This run uses the IHP SG13G2 PDK with a modified .lib file. The gates' delay, capacitance and power values were changed, so the results differ from those of the original IHP SG13G2. The other PDK files (.lef, .gds, wire RC) are unchanged.

`src/rtl/hc595_pkg.sv`:
```
// Shared 7-segment definitions: glyph patterns (active-high {g,f,e,d,c,b,a}),
// display codes and the pattern-to-code decoder used by receiver and driver.
package hc595_pkg;

    localparam logic [6:0] GLYPH_0     = 7'h3F;
    localparam logic [6:0] GLYPH_1     = 7'h06;
    localparam logic [6:0] GLYPH_2     = 7'h5B;
    localparam logic [6:0] GLYPH_3     = 7'h4F;
    localparam logic [6:0] GLYPH_4     = 7'h66;
    localparam logic [6:0] GLYPH_5     = 7'h6D;
    localparam logic [6:0] GLYPH_6     = 7'h7D;
    localparam logic [6:0] GLYPH_7     = 7'h07;
    localparam logic [6:0] GLYPH_8     = 7'h7F;
    localparam logic [6:0] GLYPH_9     = 7'h6F;
    localparam logic [6:0] GLYPH_BLANK = 7'h00;
    localparam logic [6:0] GLYPH_R     = 7'h50;
    localparam logic [6:0] GLYPH_EQ    = 7'h48;

    localparam logic [4:0] CODE_BLANK   = 5'd16;
    localparam logic [4:0] CODE_R       = 5'd17;
    localparam logic [4:0] CODE_EQ      = 5'd18;
    localparam logic [4:0] CODE_UNKNOWN = 5'd31;

    // Input is the active-low pattern as it appears on the shift register.
    function automatic logic [4:0] seg_decode(input logic [6:0] seg_n);
        logic [6:0] on;
        on = ~seg_n;
        case (on)
            GLYPH_0:     seg_decode = 5'd0;
            GLYPH_1:     seg_decode = 5'd1;
            GLYPH_2:     seg_decode = 5'd2;
            GLYPH_3:     seg_decode = 5'd3;
            GLYPH_4:     seg_decode = 5'd4;
            GLYPH_5:     seg_decode = 5'd5;
            GLYPH_6:     seg_decode = 5'd6;
            GLYPH_7:     seg_decode = 5'd7;
            GLYPH_8:     seg_decode = 5'd8;
            GLYPH_9:     seg_decode = 5'd9;
            GLYPH_BLANK: seg_decode = CODE_BLANK;
            GLYPH_R:     seg_decode = CODE_R;
            GLYPH_EQ:    seg_decode = CODE_EQ;
            default:     seg_decode = CODE_UNKNOWN;
        endcase
    endfunction

    function automatic logic is_onehot(input logic [7:0] sel);
        return (sel != 8'd0) && ((sel & (sel - 8'd1)) == 8'd0);
    endfunction

    // Only meaningful for a one-hot select.
    function automatic logic [2:0] onehot_index(input logic [7:0] sel);
        logic [2:0] idx;
        idx = 3'd0;
        for (int i = 0; i < 8; i++) begin
            if (sel[i]) idx = idx | 3'(i);
        end
        return idx;
    endfunction

endpackage

```
`src/rtl/sync_edge.sv`:
```
// Multi-flop synchronizer followed by a registered rising-edge pulse.
// level is delayed to line up with rise so data sampled on rise is coherent.
module sync_edge #(
    parameter int STAGES = 2
) (
    input  logic clk,
    input  logic rst,
    input  logic din,
    output logic level,
    output logic rise
);

    logic [STAGES-1:0] sync_reg;
    logic              prev_reg;
    logic              rise_reg;

    always_ff @(posedge clk) begin
        if (rst) begin
            sync_reg <= '0;
            prev_reg <= 1'b0;
            rise_reg <= 1'b0;
        end else begin
            sync_reg <= {sync_reg[STAGES-2:0], din};
            prev_reg <= sync_reg[STAGES-1];
            rise_reg <= sync_reg[STAGES-1] & ~prev_reg;
        end
    end

    assign level = prev_reg;
    assign rise  = rise_reg;

endmodule

```
`src/rtl/hc595_rx.sv`:
```
// Sniffs a 74HC595-driven 8-digit LED display bus and decodes each latched
// frame into a digit code, keeping a mirror of every digit's contents.
module hc595_rx
    import hc595_pkg::*;
#(
    parameter int SYNC_STAGES = 2,
    parameter int FRAME_BITS  = 16
) (
    input  logic        clk,
    input  logic        rst,
    input  logic        sclk_in,
    input  logic        rclk_in,
    input  logic        sdio_in,
    output logic        frame_valid,
    output logic        frame_err,
    output logic [2:0]  digit_idx,
    output logic [7:0]  seg_raw,
    output logic [4:0]  code,
    output logic        dot,
    output logic [39:0] disp_codes,
    output logic [7:0]  disp_dots
);

    logic [2:0] din_vec;
    logic [2:0] level_vec;
    logic [2:0] rise_vec;

    assign din_vec = {sdio_in, rclk_in, sclk_in};

    generate
        for (genvar gi = 0; gi < 3; gi++) begin : g_sync
            sync_edge #(.STAGES(SYNC_STAGES)) u_sync (
                .clk   (clk),
                .rst   (rst),
                .din   (din_vec[gi]),
                .level (level_vec[gi]),
                .rise  (rise_vec[gi])
            );
        end
    endgenerate

    logic sclk_rise, rclk_rise, sdio_level;
    assign sclk_rise  = rise_vec[0];
    assign rclk_rise  = rise_vec[1];
    assign sdio_level = level_vec[2];

    logic unused_sync;
    assign unused_sync = ^{level_vec[1:0], rise_vec[2]};

    logic [FRAME_BITS-1:0] shift_reg, shift_next, frame_reg;
    logic [4:0]            bit_cnt_reg, cnt_next, frame_cnt_reg;
    logic                  decode_reg;

    // A simultaneous sclk rise is folded in before the latch sees the frame.
    always_comb begin
        shift_next = shift_reg;
        cnt_next   = bit_cnt_reg;
        if (sclk_rise) begin
            shift_next = {shift_reg[FRAME_BITS-2:0], sdio_level};
            cnt_next   = (bit_cnt_reg == 5'd31) ? 5'd31 : bit_cnt_reg + 5'd1;
        end
    end

    always_ff @(posedge clk) begin
        if (rst) begin
            shift_reg     <= '0;
            bit_cnt_reg   <= 5'd0;
            frame_reg     <= '0;
            frame_cnt_reg <= 5'd0;
            decode_reg    <= 1'b0;
        end else begin
            shift_reg   <= shift_next;
            bit_cnt_reg <= rclk_rise ? 5'd0 : cnt_next;
            decode_reg  <= rclk_rise;
            if (rclk_rise) begin
                frame_reg     <= shift_next;
                frame_cnt_reg <= cnt_next;
            end
        end
    end

    logic [7:0] seg_w, sel_w;
    logic [4:0] code_w;
    logic [2:0] idx_w;
    logic       err_w;

    assign seg_w  = frame_reg[15:8];
    assign sel_w  = frame_reg[7:0];
    assign code_w = seg_decode(seg_w[6:0]);
    assign idx_w  = onehot_index(sel_w);
    assign err_w  = (frame_cnt_reg != 5'(FRAME_BITS)) || !is_onehot(sel_w);

    logic       frame_valid_reg, frame_err_reg, dot_reg;
    logic [2:0] digit_idx_reg;
    logic [7:0] seg_raw_reg;
    logic [4:0] code_reg;

    always_ff @(posedge clk) begin
        if (rst) begin
            frame_valid_reg <= 1'b0;
            frame_err_reg   <= 1'b0;
            digit_idx_reg   <= 3'd0;
            seg_raw_reg     <= 8'hFF;
            code_reg        <= CODE_BLANK;
            dot_reg         <= 1'b0;
        end else begin
            frame_valid_reg <= decode_reg;
            frame_err_reg   <= decode_reg & err_w;
            if (decode_reg) begin
                seg_raw_reg <= seg_w;
                code_reg    <= code_w;
                dot_reg     <= ~seg_w[7];
                if (!err_w) digit_idx_reg <= idx_w;
            end
        end
    end

    logic [4:0] slot_code_reg [8];
    logic [7:0] slot_dot_reg;

    generate
        for (genvar gi = 0; gi < 8; gi++) begin : g_slot
            always_ff @(posedge clk) begin
                if (rst) begin
                    slot_code_reg[gi] <= CODE_BLANK;
                    slot_dot_reg[gi]  <= 1'b0;
                end else if (decode_reg && !err_w && idx_w == 3'(gi)) begin
                    slot_code_reg[gi] <= code_w;
                    slot_dot_reg[gi]  <= ~seg_w[7];
                end
            end
            assign disp_codes[gi*5 +: 5] = slot_code_reg[gi];
        end
    endgenerate

    assign frame_valid = frame_valid_reg;
    assign frame_err   = frame_err_reg;
    assign digit_idx   = digit_idx_reg;
    assign seg_raw     = seg_raw_reg;
    assign code        = code_reg;
    assign dot         = dot_reg;
    assign disp_dots   = slot_dot_reg;

endmodule

```
`config.mk`:
```
export PLATFORM = ihp-sg13g2
export DESIGN_NAME = hc595_rx
export DESIGN_NICKNAME = d
export VERILOG_FILES = /design/src/rtl/hc595_pkg.sv /design/src/rtl/sync_edge.sv /design/src/rtl/hc595_rx.sv
export SDC_FILE = /design/constraint.sdc
export NUM_CORES = 1
export LEC_CHECK = 0
export BUFFER_PORTS_ARGS = -buffer_cell sg13g2_buf_4
export CORE_ASPECT_RATIO = 1.2
export CORE_MARGIN = 20
export CORE_UTILIZATION = 55
export DETAILED_ROUTE_END_ITERATION = 7
export LIB_FILES = /design/modified/sg13g2_stdcell_typ_1p20V_25C.lib
export PLACE_DENSITY = 0.78
export SYNTH_ARGS = -nofsm -noshare
export SYNTH_HDL_FRONTEND = slang
export SYNTH_HIERARCHICAL = 1
export SYNTH_SLANG_ARGS = --single-unit
```
`constraint.sdc`:
```
create_clock -name clk -period 1.3 [get_ports clk]
set_input_delay 0.065 -clock clk [delete_from_list [all_inputs] [get_ports clk]]
set_output_delay 0.065 -clock clk [all_outputs]
set_load 0.05 [all_outputs]
```
`ihp-sg13g2_excerpts/config.mk`:
```
# Some lines of ihp-sg13g2/config.mk
# The design's config.mk overrides what is set with ?=.
export DONT_USE_CELLS += \
sg13g2_lgcp_1 \
sg13g2_sighold \
sg13g2_slgcp_1 \
sg13g2_dfrbp_2
export CORE_MARGIN ?= 17.5
export PLACE_DENSITY ?= 0.65
export MIN_ROUTING_LAYER    ?= Metal2
export MAX_ROUTING_LAYER    ?= Metal5
```
`ihp-sg13g2_excerpts/tech.lef`:
```
# Some lines of ihp-sg13g2/lef/sg13g2_tech.lef
LAYER Metal2
  TYPE ROUTING ;
  DIRECTION VERTICAL ;
  PITCH 0.48 ;
  WIDTH 0.20 ;
END Metal2
LAYER Metal3
  TYPE ROUTING ;
  DIRECTION HORIZONTAL ;
  PITCH 0.42 ;
  WIDTH 0.20 ;
END Metal3
LAYER Metal4
  TYPE ROUTING ;
  DIRECTION VERTICAL ;
  PITCH 0.48 ;
  WIDTH 0.20 ;
END Metal4
LAYER Metal5
  TYPE ROUTING ;
  DIRECTION HORIZONTAL ;
  PITCH 0.42 ;
  WIDTH 0.20 ;
END Metal5
# Some lines of ihp-sg13g2/lef/sg13g2_stdcell.lef
SITE CoreSite
  CLASS CORE ;
  SIZE 0.48 BY 3.78 ;
END CoreSite
```
`ihp-sg13g2_excerpts/setRC.tcl`:
```
# Some lines of ihp-sg13g2/setRC.tcl
# Resistance in kohm and capacitance in pF, per um of wire. Final timing uses extracted values instead.
set_layer_rc -layer Metal2 -resistance 2.53519E-03 -capacitance 1.69121E-04
set_layer_rc -layer Metal3 -resistance 1.54329E-03 -capacitance 1.82832E-04
set_layer_rc -layer Metal4 -resistance 6.31424E-04 -capacitance 1.66454E-04
set_layer_rc -layer Metal5 -resistance 6.84051E-04 -capacitance 8.57431E-05
set_wire_rc -signal -resistance 2.07259E-03 -capacitance 1.73072E-04
set_wire_rc -clock -resistance 2.48603E-03 -capacitance 1.44812E-04
```
`ihp-sg13g2_excerpts/modified/cells.lib`:
```
/* modified .lib: these are not the original PDK's values */
/* An excerpt, not the whole library; the values are the modified ones that the flow read. Cells:
   for some kinds of gate, the type with the most instances after synthesis of the first run. It
   also covers part of the worst setup path after layout of the first run. Some of that path's arcs
   have their delay table, with only the index points near the path's slews and loads. Where several
   tables fit an arc's edges, the slowest sets its delay; tables that set no delay on this path are
   left out. Further tables are examples, with their first few index points only. Everything else is
   left out. */
/* /design/modified/sg13g2_stdcell_typ_1p20V_25C.lib (modified) */
library (sg13g2_stdcell_typ_1p20V_25C) {
  delay_model : table_lookup;
  capacitive_load_unit (1,pf);
  leakage_power_unit : "1pW";
  time_unit : "1ns";
  voltage_unit : "1V";
  nom_voltage : 1.2;
  power_lut_template (POWER_7x7ds1) {
    variable_1 : input_transition_time;
    variable_2 : total_output_net_capacitance;
  }
  lu_table_template (TIMING_DELAY_7x7ds1) {
    variable_1 : input_net_transition;
    variable_2 : total_output_net_capacitance;
  }
  power_lut_template (passive_POWER_7x1ds1) {
    variable_1 : input_transition_time;
  }
  cell (sg13g2_a21oi_1) {
    area : 9.072;
    cell_leakage_power : 157.978;
    pin (Y) {
      direction : "output";
      function : "!((A1*A2)+B1)";
      max_capacitance : 0.3;
      timing () {
        related_pin : "A1";
        timing_sense : negative_unate;
        timing_type : combinational;
        cell_rise (TIMING_DELAY_7x7ds1) {
          index_1 ("0.0186, 0.0966, 0.174");
          index_2 ("0.001, 0.0234, 0.039");
          values ( \
            "0.0356518, 0.135814, 0.204239", \
            "0.0552123, 0.160483, 0.22923", \
            "0.0659198, 0.181224, 0.250846" \
          );
        }
      }
    }
    pin (A1) {
      direction : "input";
      capacitance : 0.00286322;
      rise_capacitance : 0.00283662;
      fall_capacitance : 0.00288982;
    }
    pin (A2) {
      direction : "input";
      capacitance : 0.00289702;
      rise_capacitance : 0.00294103;
      fall_capacitance : 0.002853;
    }
    pin (B1) {
      direction : "input";
      capacitance : 0.00273438;
      rise_capacitance : 0.00280136;
      fall_capacitance : 0.0026674;
    }
  }
  cell (sg13g2_and2_1) {
    area : 9.072;
    cell_leakage_power : 148.619;
    pin (X) {
      direction : "output";
      function : "(A*B)";
      max_capacitance : 0.3;
      timing () {
        related_pin : "A";
        timing_sense : positive_unate;
        timing_type : combinational;
        cell_rise (TIMING_DELAY_7x7ds1) {
          index_1 ("0.0186, 0.0966");
          index_2 ("0.001, 0.0234");
          values ( \
            "0.0616567, 0.125626", \
            "0.0915931, 0.156468" \
          );
        }
      }
    }
    pin (A) {
      direction : "input";
      capacitance : 0.00241543;
      rise_capacitance : 0.00241715;
      fall_capacitance : 0.0024137;
    }
    pin (B) {
      direction : "input";
      capacitance : 0.00240931;
      rise_capacitance : 0.00246002;
      fall_capacitance : 0.0023586;
    }
  }
  cell (sg13g2_buf_1) {
    area : 7.2576;
    cell_leakage_power : 218.428;
    pin (X) {
      direction : "output";
      function : "A";
      max_capacitance : 0.3;
    }
    pin (A) {
      direction : "input";
      capacitance : 0.00172018;
      rise_capacitance : 0.00174247;
      fall_capacitance : 0.00169788;
    }
  }
  cell (sg13g2_buf_2) {
    area : 9.072;
    pin (X) {
      direction : "output";
      function : "A";
      max_capacitance : 0.6;
      timing () {
        related_pin : "A";
        timing_sense : positive_unate;
        timing_type : combinational;
        cell_fall (TIMING_DELAY_7x7ds1) {
          index_1 ("0.0966, 0.174, 0.3294");
          index_2 ("0.001, 0.0468, 0.078");
          values ( \
            "0.0934356, 0.153743, 0.187557", \
            "0.116335, 0.178471, 0.212432", \
            "0.148641, 0.215344, 0.24925" \
          );
        }
      }
    }
    pin (A) {
      direction : "input";
      capacitance : 0.00199064;
      rise_capacitance : 0.00202388;
      fall_capacitance : 0.0019574;
    }
  }
  cell (sg13g2_dfrbpq_1) {
    area : 48.9888;
    cell_leakage_power : 872.982;
    pin (Q) {
      direction : "output";
      function : "IQ";
      max_capacitance : 0.3;
      timing () {
        related_pin : "CLK";
        timing_sense : non_unate;
        timing_type : rising_edge;
        cell_fall (TIMING_DELAY_7x7ds1) {
          index_1 ("0.0186, 0.0966");
          index_2 ("0.001, 0.0234");
          values ( \
            "0.140399, 0.190297", \
            "0.174624, 0.224636" \
          );
        }
      }
    }
    pin (CLK) {
      direction : "input";
      capacitance : 0.00299125;
      rise_capacitance : 0.0032069;
      fall_capacitance : 0.00273967;
      internal_power () {
        rise_power (passive_POWER_7x1ds1) {
          index_1 ("0.0186, 0.0966, 0.174");
          values ( \
            "0.00740136, 0.00714254, 0.00716022" \
          );
        }
      }
    }
    pin (D) {
      direction : "input";
      capacitance : 0.00153319;
      rise_capacitance : 0.00152229;
      fall_capacitance : 0.0015441;
    }
    pin (RESET_B) {
      direction : "input";
      capacitance : 0.00549359;
      rise_capacitance : 0.00550432;
      fall_capacitance : 0.00548465;
    }
    ff (IQ,IQN) {
      clear : "RESET_B'";
      clocked_on : "CLK";
      next_state : "D";
    }
  }
  cell (sg13g2_inv_1) {
    area : 5.4432;
    cell_leakage_power : 90.7246;
    pin (Y) {
      direction : "output";
      function : "!(A)";
      max_capacitance : 0.3;
      timing () {
        related_pin : "A";
        timing_sense : negative_unate;
        timing_type : combinational;
        cell_rise (TIMING_DELAY_7x7ds1) {
          index_1 ("0.0186, 0.0966");
          index_2 ("0.001, 0.0234, 0.039");
          values ( \
            "0.0224155, 0.0925376, 0.139669", \
            "0.0434184, 0.138843, 0.187853" \
          );
        }
      }
    }
    pin (A) {
      direction : "input";
      capacitance : 0.0028101;
      rise_capacitance : 0.00286082;
      fall_capacitance : 0.0027594;
    }
  }
  cell (sg13g2_mux2_1) {
    area : 18.144;
    cell_leakage_power : 273.436;
    pin (X) {
      direction : "output";
      function : "(!S*A0)+(S*A1)";
      max_capacitance : 0.3;
      timing () {
        related_pin : "S";
        timing_sense : negative_unate;
        timing_type : combinational;
        when : "(A0 * !A1)";
        cell_fall (TIMING_DELAY_7x7ds1) {
          index_1 ("0.0186, 0.0966");
          index_2 ("0.001, 0.0234");
          values ( \
            "0.16217, 0.23948", \
            "0.201231, 0.278456" \
          );
        }
      }
      internal_power () {
        related_pin : "S";
        rise_power (POWER_7x7ds1) {
          index_1 ("0.0186, 0.0966");
          index_2 ("0.001, 0.0234, 0.039");
          values ( \
            "0.00726142, 0.0075659, 0.0075879", \
            "0.00718834, 0.00747738, 0.0075241" \
          );
        }
      }
    }
    pin (A0) {
      direction : "input";
      capacitance : 0.00244688;
      rise_capacitance : 0.00248425;
      fall_capacitance : 0.00240951;
    }
    pin (A1) {
      direction : "input";
      capacitance : 0.00253846;
      rise_capacitance : 0.00257567;
      fall_capacitance : 0.00250124;
    }
    pin (S) {
      direction : "input";
      capacitance : 0.00444427;
      rise_capacitance : 0.004485;
      fall_capacitance : 0.00440355;
    }
  }
  cell (sg13g2_nand2_2) {
    area : 10.8864;
    pin (Y) {
      direction : "output";
      function : "!(A*B)";
      max_capacitance : 0.6;
      timing () {
        related_pin : "B";
        timing_sense : negative_unate;
        timing_type : combinational;
        cell_rise (TIMING_DELAY_7x7ds1) {
          index_1 ("0.0186, 0.0966");
          index_2 ("0.001, 0.0468");
          values ( \
            "0.0246127, 0.0903247", \
            "0.0487727, 0.133504" \
          );
        }
      }
    }
    pin (A) {
      direction : "input";
      capacitance : 0.00452921;
      rise_capacitance : 0.00460422;
      fall_capacitance : 0.00445421;
    }
    pin (B) {
      direction : "input";
      capacitance : 0.00462764;
      rise_capacitance : 0.00482137;
      fall_capacitance : 0.0044339;
    }
  }
  cell (sg13g2_nand3_1) {
    area : 9.072;
    cell_leakage_power : 96.7751;
    pin (Y) {
      direction : "output";
      function : "!(A*B*C)";
      max_capacitance : 0.3;
      internal_power () {
        related_pin : "C";
        rise_power (POWER_7x7ds1) {
          index_1 ("0.0186, 0.0966, 0.174");
          index_2 ("0.001, 0.0234");
          values ( \
            "0.00256121, 0.00257419", \
            "0.00233, 0.00245799", \
            "0.00239522, 0.00239657" \
          );
        }
      }
    }
    pin (A) {
      direction : "input";
      capacitance : 0.00233261;
      rise_capacitance : 0.00236175;
      fall_capacitance : 0.00230348;
    }
    pin (B) {
      direction : "input";
      capacitance : 0.00243769;
      rise_capacitance : 0.00252308;
      fall_capacitance : 0.0023523;
    }
    pin (C) {
      direction : "input";
      capacitance : 0.00241313;
      rise_capacitance : 0.0025112;
      fall_capacitance : 0.00231505;
    }
  }
  cell (sg13g2_nand4_1) {
    area : 10.8864;
    pin (Y) {
      direction : "output";
      function : "!(A*B*C*D)";
      max_capacitance : 0.3;
      timing () {
        related_pin : "B";
        timing_sense : negative_unate;
        timing_type : combinational;
        cell_fall (TIMING_DELAY_7x7ds1) {
          index_1 ("0.0186, 0.0966");
          index_2 ("0.001, 0.0234");
          values ( \
            "0.0712232, 0.249198", \
            "0.0971045, 0.281225" \
          );
        }
      }
    }
    pin (A) {
      direction : "input";
      capacitance : 0.00232553;
      rise_capacitance : 0.002351;
      fall_capacitance : 0.00230006;
    }
    pin (B) {
      direction : "input";
      capacitance : 0.00243838;
      rise_capacitance : 0.00251665;
      fall_capacitance : 0.00236009;
    }
    pin (C) {
      direction : "input";
      capacitance : 0.00245355;
      rise_capacitance : 0.00254212;
      fall_capacitance : 0.00236497;
    }
    pin (D) {
      direction : "input";
      capacitance : 0.00242947;
      rise_capacitance : 0.00252823;
      fall_capacitance : 0.00233071;
    }
  }
  cell (sg13g2_nor2_1) {
    area : 7.2576;
    cell_leakage_power : 182.432;
    pin (Y) {
      direction : "output";
      function : "!(A+B)";
      max_capacitance : 0.3;
    }
    pin (A) {
      direction : "input";
      capacitance : 0.00218929;
      rise_capacitance : 0.00216877;
      fall_capacitance : 0.00220981;
    }
    pin (B) {
      direction : "input";
      capacitance : 0.00210172;
      rise_capacitance : 0.00215479;
      fall_capacitance : 0.00204864;
    }
  }
  cell (sg13g2_nor4_2) {
    area : 21.7728;
    pin (Y) {
      direction : "output";
      function : "!(A+B+C+D)";
      max_capacitance : 0.6;
      timing () {
        related_pin : "B";
        timing_sense : negative_unate;
        timing_type : combinational;
        cell_rise (TIMING_DELAY_7x7ds1) {
          index_1 ("0.0186, 0.0966, 0.174");
          index_2 ("0.001, 0.0468, 0.078");
          values ( \
            "0.0680973, 0.243974, 0.362063", \
            "0.0843341, 0.261061, 0.379386", \
            "0.0949018, 0.274651, 0.393226" \
          );
        }
      }
    }
    pin (A) {
      direction : "input";
      capacitance : 0.00414639;
      rise_capacitance : 0.00409849;
      fall_capacitance : 0.00419429;
    }
    pin (B) {
      direction : "input";
      capacitance : 0.00411636;
      rise_capacitance : 0.00410386;
      fall_capacitance : 0.00412884;
    }
    pin (C) {
      direction : "input";
      capacitance : 0.00408388;
      rise_capacitance : 0.00410411;
      fall_capacitance : 0.00406366;
    }
    pin (D) {
      direction : "input";
      capacitance : 0.00398446;
      rise_capacitance : 0.00411745;
      fall_capacitance : 0.00385147;
    }
  }
  cell (sg13g2_o21ai_1) {
    area : 9.072;
    cell_leakage_power : 260.878;
    pin (Y) {
      direction : "output";
      function : "!((A1+A2)*B1)";
      max_capacitance : 0.3;
      timing () {
        related_pin : "B1";
        timing_sense : negative_unate;
        timing_type : combinational;
        when : "(!A1 * A2)";
        cell_fall (TIMING_DELAY_7x7ds1) {
          index_1 ("0.0186, 0.0966");
          index_2 ("0.001, 0.0234");
          values ( \
            "0.025342, 0.104099", \
            "0.0425945, 0.136871" \
          );
        }
      }
    }
    pin (A1) {
      direction : "input";
      capacitance : 0.00323669;
      rise_capacitance : 0.00332561;
      fall_capacitance : 0.00314776;
    }
    pin (A2) {
      direction : "input";
      capacitance : 0.00320698;
      rise_capacitance : 0.00338644;
      fall_capacitance : 0.00302751;
    }
    pin (B1) {
      direction : "input";
      capacitance : 0.00308124;
      rise_capacitance : 0.00316764;
      fall_capacitance : 0.00299485;
    }
  }
  cell (sg13g2_or3_1) {
    area : 12.7008;
    cell_leakage_power : 174.35;
    pin (X) {
      direction : "output";
      function : "(A+B+C)";
      max_capacitance : 0.3;
      timing () {
        related_pin : "A";
        timing_sense : positive_unate;
        timing_type : combinational;
        cell_rise (TIMING_DELAY_7x7ds1) {
          index_1 ("0.0186, 0.0966");
          index_2 ("0.001, 0.0234, 0.039");
          values ( \
            "0.0561641, 0.115011, 0.153039", \
            "0.0917345, 0.150925, 0.188918" \
          );
        }
      }
    }
    pin (A) {
      direction : "input";
      capacitance : 0.00207538;
      rise_capacitance : 0.00208385;
      fall_capacitance : 0.00206693;
    }
    pin (B) {
      direction : "input";
      capacitance : 0.0020221;
      rise_capacitance : 0.0020515;
      fall_capacitance : 0.0019927;
    }
    pin (C) {
      direction : "input";
      capacitance : 0.00192246;
      rise_capacitance : 0.00199951;
      fall_capacitance : 0.00184542;
    }
  }
  cell (sg13g2_tiehi) {
    area : 7.2576;
    cell_leakage_power : 84.1958;
    pin (L_HI) {
      direction : "output";
      function : "1";
    }
  }
  cell (sg13g2_xnor2_1) {
    area : 14.5152;
    cell_leakage_power : 268.778;
    pin (Y) {
      direction : "output";
      function : "!(A^B)";
      max_capacitance : 0.3;
      timing () {
        related_pin : "A";
        timing_sense : non_unate;
        timing_type : combinational;
        cell_rise (TIMING_DELAY_7x7ds1) {
          index_1 ("0.0186, 0.0966");
          index_2 ("0.001, 0.0234");
          values ( \
            "0.0489565, 0.167773", \
            "0.073744, 0.196725" \
          );
        }
      }
    }
    pin (A) {
      direction : "input";
      capacitance : 0.00404769;
      rise_capacitance : 0.00407159;
      fall_capacitance : 0.00402379;
    }
    pin (B) {
      direction : "input";
      capacitance : 0.00366358;
      rise_capacitance : 0.00367892;
      fall_capacitance : 0.00364825;
    }
  }
}
```
Results with the modified .lib:
Cells and area after synthesis of the first run, for the excerpt's cell types
Cells by type: dfrbpq_1 (count 122, total area 5976.6 µm²); nor2_1 (count 47, total area 341.1 µm²); nand3_1 (count 41, total area 372.0 µm²); buf_1 (count 40, total area 290.3 µm²); and2_1 (count 38, total area 344.7 µm²); o21ai_1 (count 37, total area 335.7 µm²); a21oi_1 (count 31, total area 281.2 µm²); mux2_1 (count 20, total area 362.9 µm²); inv_1 (count 18, total area 98.0 µm²); nand4_1 (count 13, total area 141.5 µm²); or3_1 (count 6, total area 76.2 µm²); buf_2 (count 6, total area 54.4 µm²); tiehi (count 4, total area 29.0 µm²); nand2_2 (count 2, total area 21.8 µm²); xnor2_1 (count 1, total area 14.5 µm²); types not in the excerpt (18) (count 154, total area 1667.0 µm²); total (count 580, total area 10406.9 µm²).

Worst setup path after layout of the first run, arc by arc
With extracted wires. A load is pins plus wire; the timer also models wire resistance, so a delay can differ from the table's value at that load.

Path kind: reg-to-reg. Launch clock arrival: 0.3087 ns.

Arcs: dfrbpq_1 (pins CLK -> Q, edges rise -> fall, input wire delay 0.0000 ns, input slew 0.0223 ns, fanout 6, load capacitance 0.0231 pF, cell delay 0.1911 ns, output arrival 0.4998 ns); nor4_2 (pins B -> Y, edges fall -> rise, input wire delay 0.0002 ns, input slew 0.0702 ns, fanout 2, load capacitance 0.0105 pF, cell delay 0.1153 ns, output arrival 0.6153 ns); mux2_1 (pins S -> X, edges rise -> fall, input wire delay 0.0001 ns, input slew 0.0949 ns, fanout 2, load capacitance 0.0102 pF, cell delay 0.2319 ns, output arrival 0.8474 ns); nand2_2 (pins B -> Y, edges fall -> rise, input wire delay 0.0001 ns, input slew 0.0636 ns, fanout 5, load capacitance 0.0199 pF, cell delay 0.0702 ns, output arrival 0.9176 ns); buf_1 (pins A -> X, edges rise -> rise, input wire delay 0.0002 ns, input slew 0.0626 ns, fanout 4, load capacitance 0.0138 pF, cell delay 0.1016 ns, output arrival 1.0194 ns); nand4_1 (pins B -> Y, edges rise -> fall, input wire delay 0.0002 ns, input slew 0.0621 ns, fanout 2, load capacitance 0.0094 pF, cell delay 0.1536 ns, output arrival 1.1732 ns); buf_2 (pins A -> X, edges fall -> fall, input wire delay 0.0001 ns, input slew 0.1406 ns, fanout 5, load capacitance 0.0216 pF, cell delay 0.1338 ns, output arrival 1.3072 ns); nand3_1 (pins C -> Y, edges fall -> rise, input wire delay 0.0004 ns, input slew 0.0460 ns, fanout 1, load capacitance 0.0089 pF, cell delay 0.0664 ns, output arrival 1.3740 ns); o21ai_1 (pins B1 -> Y, edges rise -> fall, input wire delay 0.0001 ns, input slew 0.0582 ns, fanout 1, load capacitance 0.0067 pF, cell delay 0.0561 ns, output arrival 1.4302 ns).

Data arrival time: 1.4303 ns. Data required time: 1.4948 ns. Setup slack: 0.0645 ns.

Results with the modified .lib:
==> impl_metrics.yaml, run 1 <==
finish:
  largest_reg_flops: 40
  instances_no_fill: 833
  multiInputGateArea_sq_um: 3700
  syn_to_final_growth_pct: 33.3
  post-route-util_pct: 75.0
  drive_above_1_share_pct: 17.8
  num-nets-final: 833
  seqCellArea_sq_um: 5930
  stdcell_area_sq_um: 13800
  num-fill-cells: 761
  final_cell_mix: "121 x dfrbpq_1, 121 x tiehi, 78 x buf_4, 62 x buf_1, 47 x nor2_1"
  antenna_cells: 0
die:
  rows: 39
  die_area_sq_um: 31400
  nWellTaps: 0
  initial_utilization_pct: 56.2
  coreArea_sq_um: 18400
  die_w_um: 165
  die_height_um: 190
  io_pins: 72
drt:
  avgViaCountPerCell: 5.75
  metal4_length_um: 915
  top_layer_used: "Metal4"
  wl_per_cell_um: 24.1
  drt_iter0_markers: 308
  wl_metal3_um: 7710
  first_pass_iters: 4
  vias: 4789
  wl_um: 20100
  wl_metal2_um: 11500
  ant_nets: 0
  drc: 0
placed_design:
  place_worst_setup_slack_ps: -27.7
  place_inst: 767
  placed_cell_area_sq_um: 12100
  io_buffers: 71
  gp_congestion: 0.470
  post-dp-hpwl_um: 14700
power_and_ir_drop:
  p_leak_nw: 644
  peakVddDrop_mv: 8.35
  powerDensity_nw_per_um2: 538
timing:
  drv_fanout: 1
  finalClockSkew_ps: 12.7
  tightest_slew_ps: 234
  slew_headroom_pct: 90.7
  period_minus_slack_ps: 1240
  timing.fmax_ghz: 0.809
  maxSlewViolCount: 0
  finalCritPeriodShare_pct: 95.0
  setup_ws_ps: 64.5
  hold_viol: 0
  setup_violations: 0
run_status:
  failed_checks: "max-fanout violations"
  status: "finished, violations left"
logic_synthesis:
  syn_area_per_cell_sq_um: 17.9
  syn_inst: 578
  ys_warn_count: 6
  syn-cell-area_sq_um: 10300
critical_path:
  crit_type: "flop to flop"
  crit_required_ps: 1490
  slowest_stage: "mux2_1"
  worstPathMaxFanout: 6
  endpoint_kind: "flop"
  worst_r2r_startpoint: "frame_reg[1]"
  critPathLaunch: "frame_reg[1]"
  cpPeakStageDelay_ps: 230
  crit_path_cell_trace: "nor4_2 -> mux2_1 -> nand2_2 -> buf_1 -> nand4_1 -> buf_2 -> nand3_1 -> o21ai_1"
  r2r_end: "slot_code_reg[1][16]"
  arrival_ps: 1430
  rrSetupSlack_ps: 60
  ff2ff_path_depth: 8
  startpoint_type: "flop"
cts:
  path_clk_slew_ps: 20
  cts_sinks: 121
  clk_path_buf_depth: 3
  clk_latency_ps: 320
  cts_tree: "built"
  htreeDepth: 5
  cts_made_buffers: 49
  root_buffer: "buf_8"
grt:
  grt_max_degree: 17
  overflow: 0
  grt_first_pass_wirelength_um: 31600
  track_usage_pct: 8.73
  grt_pass1_vias: 4781
  antenna_found_initial: 0
hold_path:
  whs_endpoint: "g_sync[2].u_sync/level"
  worstHoldPathType: "primary input to flop"
  hp-start: "rst"
  hold_depth: 3
job:
  cap_violations: 0
==> worst max-delay path by stage <==
stage                                 to  slack, ps  depth (start not counted)
detailed placement   slot_code_reg[1][0]        -30                          8
global placement     slot_code_reg[1][2]         50                          8
CTS                  slot_code_reg[1][0]         10                          9
floorplan           slot_code_reg[1][11]        110                         11
global route         slot_code_reg[1][8]        -30                          8
finish              slot_code_reg[1][16]         60                          8
==> final cells by class <==
type                    count  share of cell area (%)
repair buffers            142                    11.5
inverters                  18                   0.710
clock buffers              56                    11.6
multi-input cells         375                    26.8
tie cells                 121                    6.37
flip-flops and latches    121                    43.0
==> metrics by stage <==
| step | total power, mW | hold slack (ps) | TNS, ps |
|---|---|---|---|
| 2_1_floorplan | 3.48 | 106 | 0 |
| 3_3_place_gp | 3.52 | 190 | 0 |
| 3_5_place_dp | 3.53 | 191 | -80.1 |
| 4_1_cts | 7.45 | 2.44 | 0 |
| 5_1_grt | 7.67 | 0.146 | -84.0 |
| 6_report | 7.42 | 7.70 | 0 |
==> worst max-delay path: cells and delay by family, from the launching register on <==
family          cells  cell delay (ps)
simple gates        4              410
mux                 1              230
buf+inv             2              230
flops               1              190
compound gates      1               60
==> layer usage <==
metal,GRT usage [%],vias to the layer above
Metal5,0,-
Metal4,0.0852,0
Metal3,12.0,192
Metal2,24.1,2153
Metal1,-,2444
==> what timing repair did <==
action                                  4_1_cts  5_1_grt
hold buffers                                  3        0
setup buffers                                 1        7
pin swaps                                     1        6
endpoints found under the setup margin        5       34
hold endpoints to repair                      3        0
gates resized for setup                       1        6
==> power by group <==
group	internal, mW	switching (mW)	total (mW)
clock	2.60	1.31	3.90
combinational	0.0395	0.116	0.155
sequential	3.35	0.00743	3.36
total	5.99	1.43	7.42
No activity file was read; power rests on OpenSTA's default activity.
==> run 2, diff against run 1 <==
--- a/config.mk
+++ b/config.mk
@@ -8,7 +8,7 @@
 export BUFFER_PORTS_ARGS = -buffer_cell sg13g2_buf_4
 export CORE_ASPECT_RATIO = 1.2
 export CORE_MARGIN = 20
-export CORE_UTILIZATION = 55
+export CORE_UTILIZATION = 52
 export DETAILED_ROUTE_END_ITERATION = 7
 export LIB_FILES = /design/modified/sg13g2_stdcell_typ_1p20V_25C.lib
 export PLACE_DENSITY = 0.78
==> constraint.sdc (replaced) <==
create_clock -name clk -period 1 [get_ports clk]
set_input_delay 0.05 -clock clk [delete_from_list [all_inputs] [get_ports clk]]
set_output_delay 0.05 -clock clk [all_outputs]
set_load 0.05 [all_outputs]
Results with the modified .lib:
==> run 2 against run 1 <==
The run ends with max-fanout violations, negative setup slack unresolved. Setup slack worse by 230 ps. Clock power up 31%. Via count up 12%. Sequential share of layout area down 2.9 points. Core utilization up 1.5 points. Largest power group unchanged. Critical path type unchanged.
==> impl_metrics.yaml, run 2 (same netlist as run 1, synthesis figures left out) <==
drt:
  wl_metal2_um: 12900
  drt_iter0_markers: 355
  vias: 5347
  ant_nets: 0
  avgViaCountPerCell: 5.77
  first_pass_iters: 4
  wl_per_cell_um: 24.6
  metal4_length_um: 1260
  wl_um: 22800
  drc: 0
  wl_metal3_um: 8650
hold_path:
  whs_endpoint: "g_sync[1].u_sync/level"
  worstHoldPathType: "primary input to flop"
  hold_depth: 3
  hp-start: "rst"
critical_path:
  slowest_stage: "or4_1"
  crit_path_cell_trace: "or4_1 -> mux2_1 -> nand2_2 -> and2_2 -> buf_1 -> nand4_1 -> buf_2 -> o21ai_1"
  cpPeakStageDelay_ps: 200
  startpoint_type: "flop"
  crit_required_ps: 1200
  endpoint_kind: "flop"
  worst_r2r_startpoint: "frame_reg[4]"
  critical_path.top_delay_family: "simple AND/OR/NAND/NOR gates"
  arrival_ps: 1370
  crit_cells: 8
  ff2ff_path_depth: 8
  worstPathMaxFanout: 8
  r2r_end: "slot_code_reg[0][6]"
  worst-path-buf-inv: 2
  rrSetupSlack_ps: -170
  crit_type: "flop to flop"
job:
  cap_violations: 0
timing:
  hold_viol: 0
  slew_headroom_pct: 92.0
  timing.fmax_ghz: 0.856
  hold-worst-slack_ps: 28.8
  tns_ps: -7250
  finalClockSkew_ps: 9.14
  rsz0062_at_grt: "true"
  maxSlewViolCount: 0
  setup_ws_ps: -169
  period_minus_slack_ps: 1170
  tightest_slew_ps: 200
  drv_fanout: 1
  setup_violations: 56
  finalCritPeriodShare_pct: 117
die:
  rows: 40
  nWellTaps: 0
  initial_utilization_pct: 53.4
  coreArea_sq_um: 19400
  io_pins: 72
  die_height_um: 195
  die_area_sq_um: 32800
  die_w_um: 169
grt:
  antenna_found_initial: 0
  grt_max_degree: 17
  grt_first_pass_wirelength_um: 34800
  grt_pass1_vias: 5110
  overflow: 0
  track_usage_pct: 9.22
power_and_ir_drop:
  p_leak_nw: 689
  powerDensity_nw_per_um2: 653
  peakVddDrop_mv: 11.2
cts:
  root_buffer: "buf_8"
  cts_made_buffers: 49
  clk_path_buf_depth: 3
  clk_latency_ps: 320
  htreeDepth: 5
  cts_sinks: 121
  cts_tree: "built"
  path_clk_slew_ps: 30
placed_design:
  gp_congestion: 0.539
  post-dp-hpwl_um: 15200
  io_buffers: 71
  place_worst_setup_slack_ps: -165
finish:
  final_common_cell: "buf_1"
  num-nets-final: 927
  num-fill-cells: 701
  syn_to_final_growth_pct: 43.2
  antenna_cells: 0
  final_cell_mix: "123 x buf_1, 121 x tiehi, 111 x dfrbpq_1, 79 x buf_4, 47 x nor2_1"
  largest_reg_flops: 40
  drive_above_1_share_pct: 22.7
run_status:
  status: "finished, violations left"
  failed_checks: "max-fanout violations, negative setup slack"
## run 2: worst max-delay path by stage
stage,end,start
floorplan,slot_code_reg[1][11],frame_reg[5]
global placement,slot_code_reg[1][4],frame_reg[1]
detailed placement,slot_code_reg[0][10],frame_reg[1]
CTS,disp_dots[7],frame_reg[4]
global route,disp_dots[7],frame_reg[2]
finish,slot_code_reg[0][6],frame_reg[4]
## run 2: worst reg2reg max path, stage delays in order (launching register included)
cell and delay (ps):
dfrbpq_1 160, or4_1 200, mux2_1 160, nand2_2 80, and2_2 130, buf_1 70
nand4_1 80, buf_2 120, o21ai_1 70
## run 2: report_power, final
group	total (mW)	switching, mW	internal (mW)
sequential	4.37	0.00910	4.36
clock	5.09	1.71	3.38
combinational	0.217	0.159	0.0582
## run 2: per-stage QoR
step                      power [mW]  utilization (%)  cells  cell area [sq um]
final                           9.67             76.5    927              14800
after global routing            9.97             76.5    927              14800
after CTS                       9.69             75.4    918              14600
after detailed placement        4.59             65.2    839              12600
after global placement          4.58             65.2    839              12600
after floorplan                 4.53                -    695              11200
## run 2: final cells by class
cell class	instances	area [sq um]	share of cell area [%]
inverter	18	98.0	0.661
multi-input combinational	375	3860	26.0
timing repair buffer	236	2430	16.4
clock buffer	56	1610	10.8
sequential	121	5950	40.1
tie	121	878	5.93
## run 2: timing repair
action | CTS | global route
gates resized for setup | 31 | 24
cloned | 0 | 0
pin swaps | 39 | 25
hold buffers | 5 | 0
setup buffers | 20 | 9
setup endpoints to repair | 56 | 57
endpoints found under the hold margin | 6 | 0
## run 2: per-layer routing
metal | part of all wire [%] | vias to the layer above | global-route usage [%]
Metal1 | - | 2628 | -
Metal2 | 57 | 2495 | 25.8
Metal3 | 38 | 222 | 12.2
Metal4 | 5.5 | 2 | 0.532
Metal5 | 0.0088 | - | 0
==> run 3, diff against run 2 <==
--- a/config.mk
+++ b/config.mk
@@ -5,7 +5,7 @@
 export SDC_FILE = /design/constraint.sdc
 export NUM_CORES = 1
 export LEC_CHECK = 0
-export BUFFER_PORTS_ARGS = -buffer_cell sg13g2_buf_4
+export BUFFER_PORTS_ARGS = -buffer_cell sg13g2_buf_2
 export CORE_ASPECT_RATIO = 1.2
 export CORE_MARGIN = 20
 export CORE_UTILIZATION = 52
Results with the modified .lib:
==> run 3 against run 2 <==
The run still ends with max-fanout violations, negative setup slack unresolved. Register-to-register slack worse by 99 ps. Sequential cell count unchanged. First-iteration DRC count rose by 19%. Largest cell class unchanged.
==> impl_metrics.yaml, run 3 (same netlist as run 1, synthesis figures left out) <==
finish:
  instances_no_fill: 921
  antenna_cells: 0
  syn_to_final_growth_pct: 39.0
  drive_above_1_share_pct: 22.6
  final_common_cell: "tiehi"
  final_cell_mix: "121 x tiehi, 118 x buf_1, 113 x dfrbpq_1, 101 x buf_2, 45 x nor2_1"
  largest_reg_flops: 40
  post-route-util_pct: 74.2
  num-nets-final: 921
hold_path:
  worstHoldPathType: "flop to flop"
  hp-start: "g_sync[0].u_sync/level"
cts:
  cts_tree: "built"
  htreeDepth: 5
  cts_made_buffers: 49
  clk_latency_ps: 320
  path_clk_slew_ps: 20
  clk_path_buf_depth: 3
  cts_sinks: 121
  root_buffer: "buf_8"
grt:
  track_usage_pct: 8.80
  antenna_found_initial: 0
  overflow: 0
  grt_first_pass_wirelength_um: 33500
  grt_max_degree: 17
  grt_pass1_vias: 5076
critical_path:
  worst_r2r_startpoint: "frame_reg[2]"
  crit_type: "flop to flop"
  slowest_stage: "nand4_1"
  crit_path_cell_trace: "buf_2 -> nand2_2 -> nand4_1 -> buf_2 -> nor3_2 -> nand4_1 -> buf_1 -> and2_1 -> a22oi_1"
  worstPathMaxFanout: 7
  critPathLaunch: "frame_reg[2]"
  worst-path-buf-inv: 3
  cpPeakStageDelay_ps: 210
  endpoint_kind: "flop"
  startpoint_type: "flop"
  crit_required_ps: 1200
  critical_path.top_delay_family: "simple AND/OR/NAND/NOR gates"
  arrival_ps: 1460
timing:
  drv_fanout: 1
  tightest_slew_ps: 197
  slew_headroom_pct: 92.1
  period_minus_slack_ps: 1270
  finalClockSkew_ps: 12.2
  hold_viol: 0
  finalCritPeriodShare_pct: 127
  setup_ws_ps: -268
  setup_violations: 56
  timing.fmax_ghz: 0.789
  rsz0062_at_grt: "true"
  maxSlewViolCount: 0
drt:
  wl_um: 22100
  first_pass_iters: 5
  ant_nets: 0
  avgViaCountPerCell: 5.61
  drc: 0
  vias: 5170
  wl_per_cell_um: 24.0
  drt_iter0_markers: 421
placed_design:
  gp_congestion: 0.545
  io_buffers: 71
  post-dp-hpwl_um: 15300
  place_inst: 839
run_status:
  failed_checks: "max-fanout violations, negative setup slack"
  status: "finished, violations left"
die:
  io_pins: 72
  rows: 40
  initial_utilization_pct: 53.4
  die_area_sq_um: 32800
  coreArea_sq_um: 19400
  die_height_um: 195
  die_w_um: 169
  nWellTaps: 0
power_and_ir_drop:
  peakVddDrop_mv: 10.6
  p_leak_nw: 700
  powerDensity_nw_per_um2: 673
job:
  cap_violations: 0
[run 3: what timing repair did]
item / in CTS / in global routing
endpoints found under the setup margin: 56 / 60
hold buffers: 5 / 0
setup buffers: 16 / 12
hold endpoints to repair: 6 / 0
gates resized for setup: 37 / 22
pin swaps: 49 / 33
[run 3: layout make-up]
type	count	area, sq um
Multi-Input combinational cell	375	3870
Timing Repair Buffer	230	1990
Fill cell	755	5000
Tie cell	121	878
Inverter	18	98.0
Clock buffer	56	1610
Sequential cell	121	5940
[run 3: worst register-to-register path: cells and delay by family (launching register included)]
kind | cells | stage delay [ps]
simple gates | 5 | 590
flops | 1 | 170
buf+inv | 3 | 320
compound gates | 1 | 60
[run 3: path summary, 6_finish.rpt]
path / end / slack [ps] / depth (start not counted)
setup / recovery: slot_code_reg[1][14] / -270 / 9
hold / removal: g_sync[0].u_sync/rise / 200 / 1
setup reg to reg: slot_code_reg[1][14] / -270 / 9
hold reg to reg: g_sync[0].u_sync/rise / 200 / 1
[run 3: metal layers]
layer | vias to the layer above | track usage (%) | wire length [um]
Metal4 | 8 | 0.764 | 1670
Metal5 | - | 0 | 21
Metal2 | 2297 | 24.6 | 12400
Metal1 | 2608 | - | -
Metal3 | 257 | 11.4 | 8000
[run 3: power breakdown]
part / switching [mW] / total, mW / internal, mW
clock network: 1.72 / 5.09 / 3.38
logic: 0.160 / 0.213 / 0.0533
registers: 0.00741 / 4.37 / 4.36
total: 1.88 / 9.67 / 7.79
[run 3: stage by stage]
stage / setup WS (ps) / hold WS [ps] / instance area (sq um) / setup TNS (ps) / power [mW]
6_report: -268 / 198 / 14400 / -9900 / 9.67
5_1_grt: -349 / 175 / 14400 / -14470 / 10.0
3_3_place_gp: -116 / 175 / 12200 / -4540 / 4.57
4_1_cts: -142 / 201 / 14300 / -5120 / 9.70
2_1_floorplan: -187 / 90.9 / 11200 / -6970 / 4.53
3_5_place_dp: -180 / 176 / 12200 / -7500 / 4.58
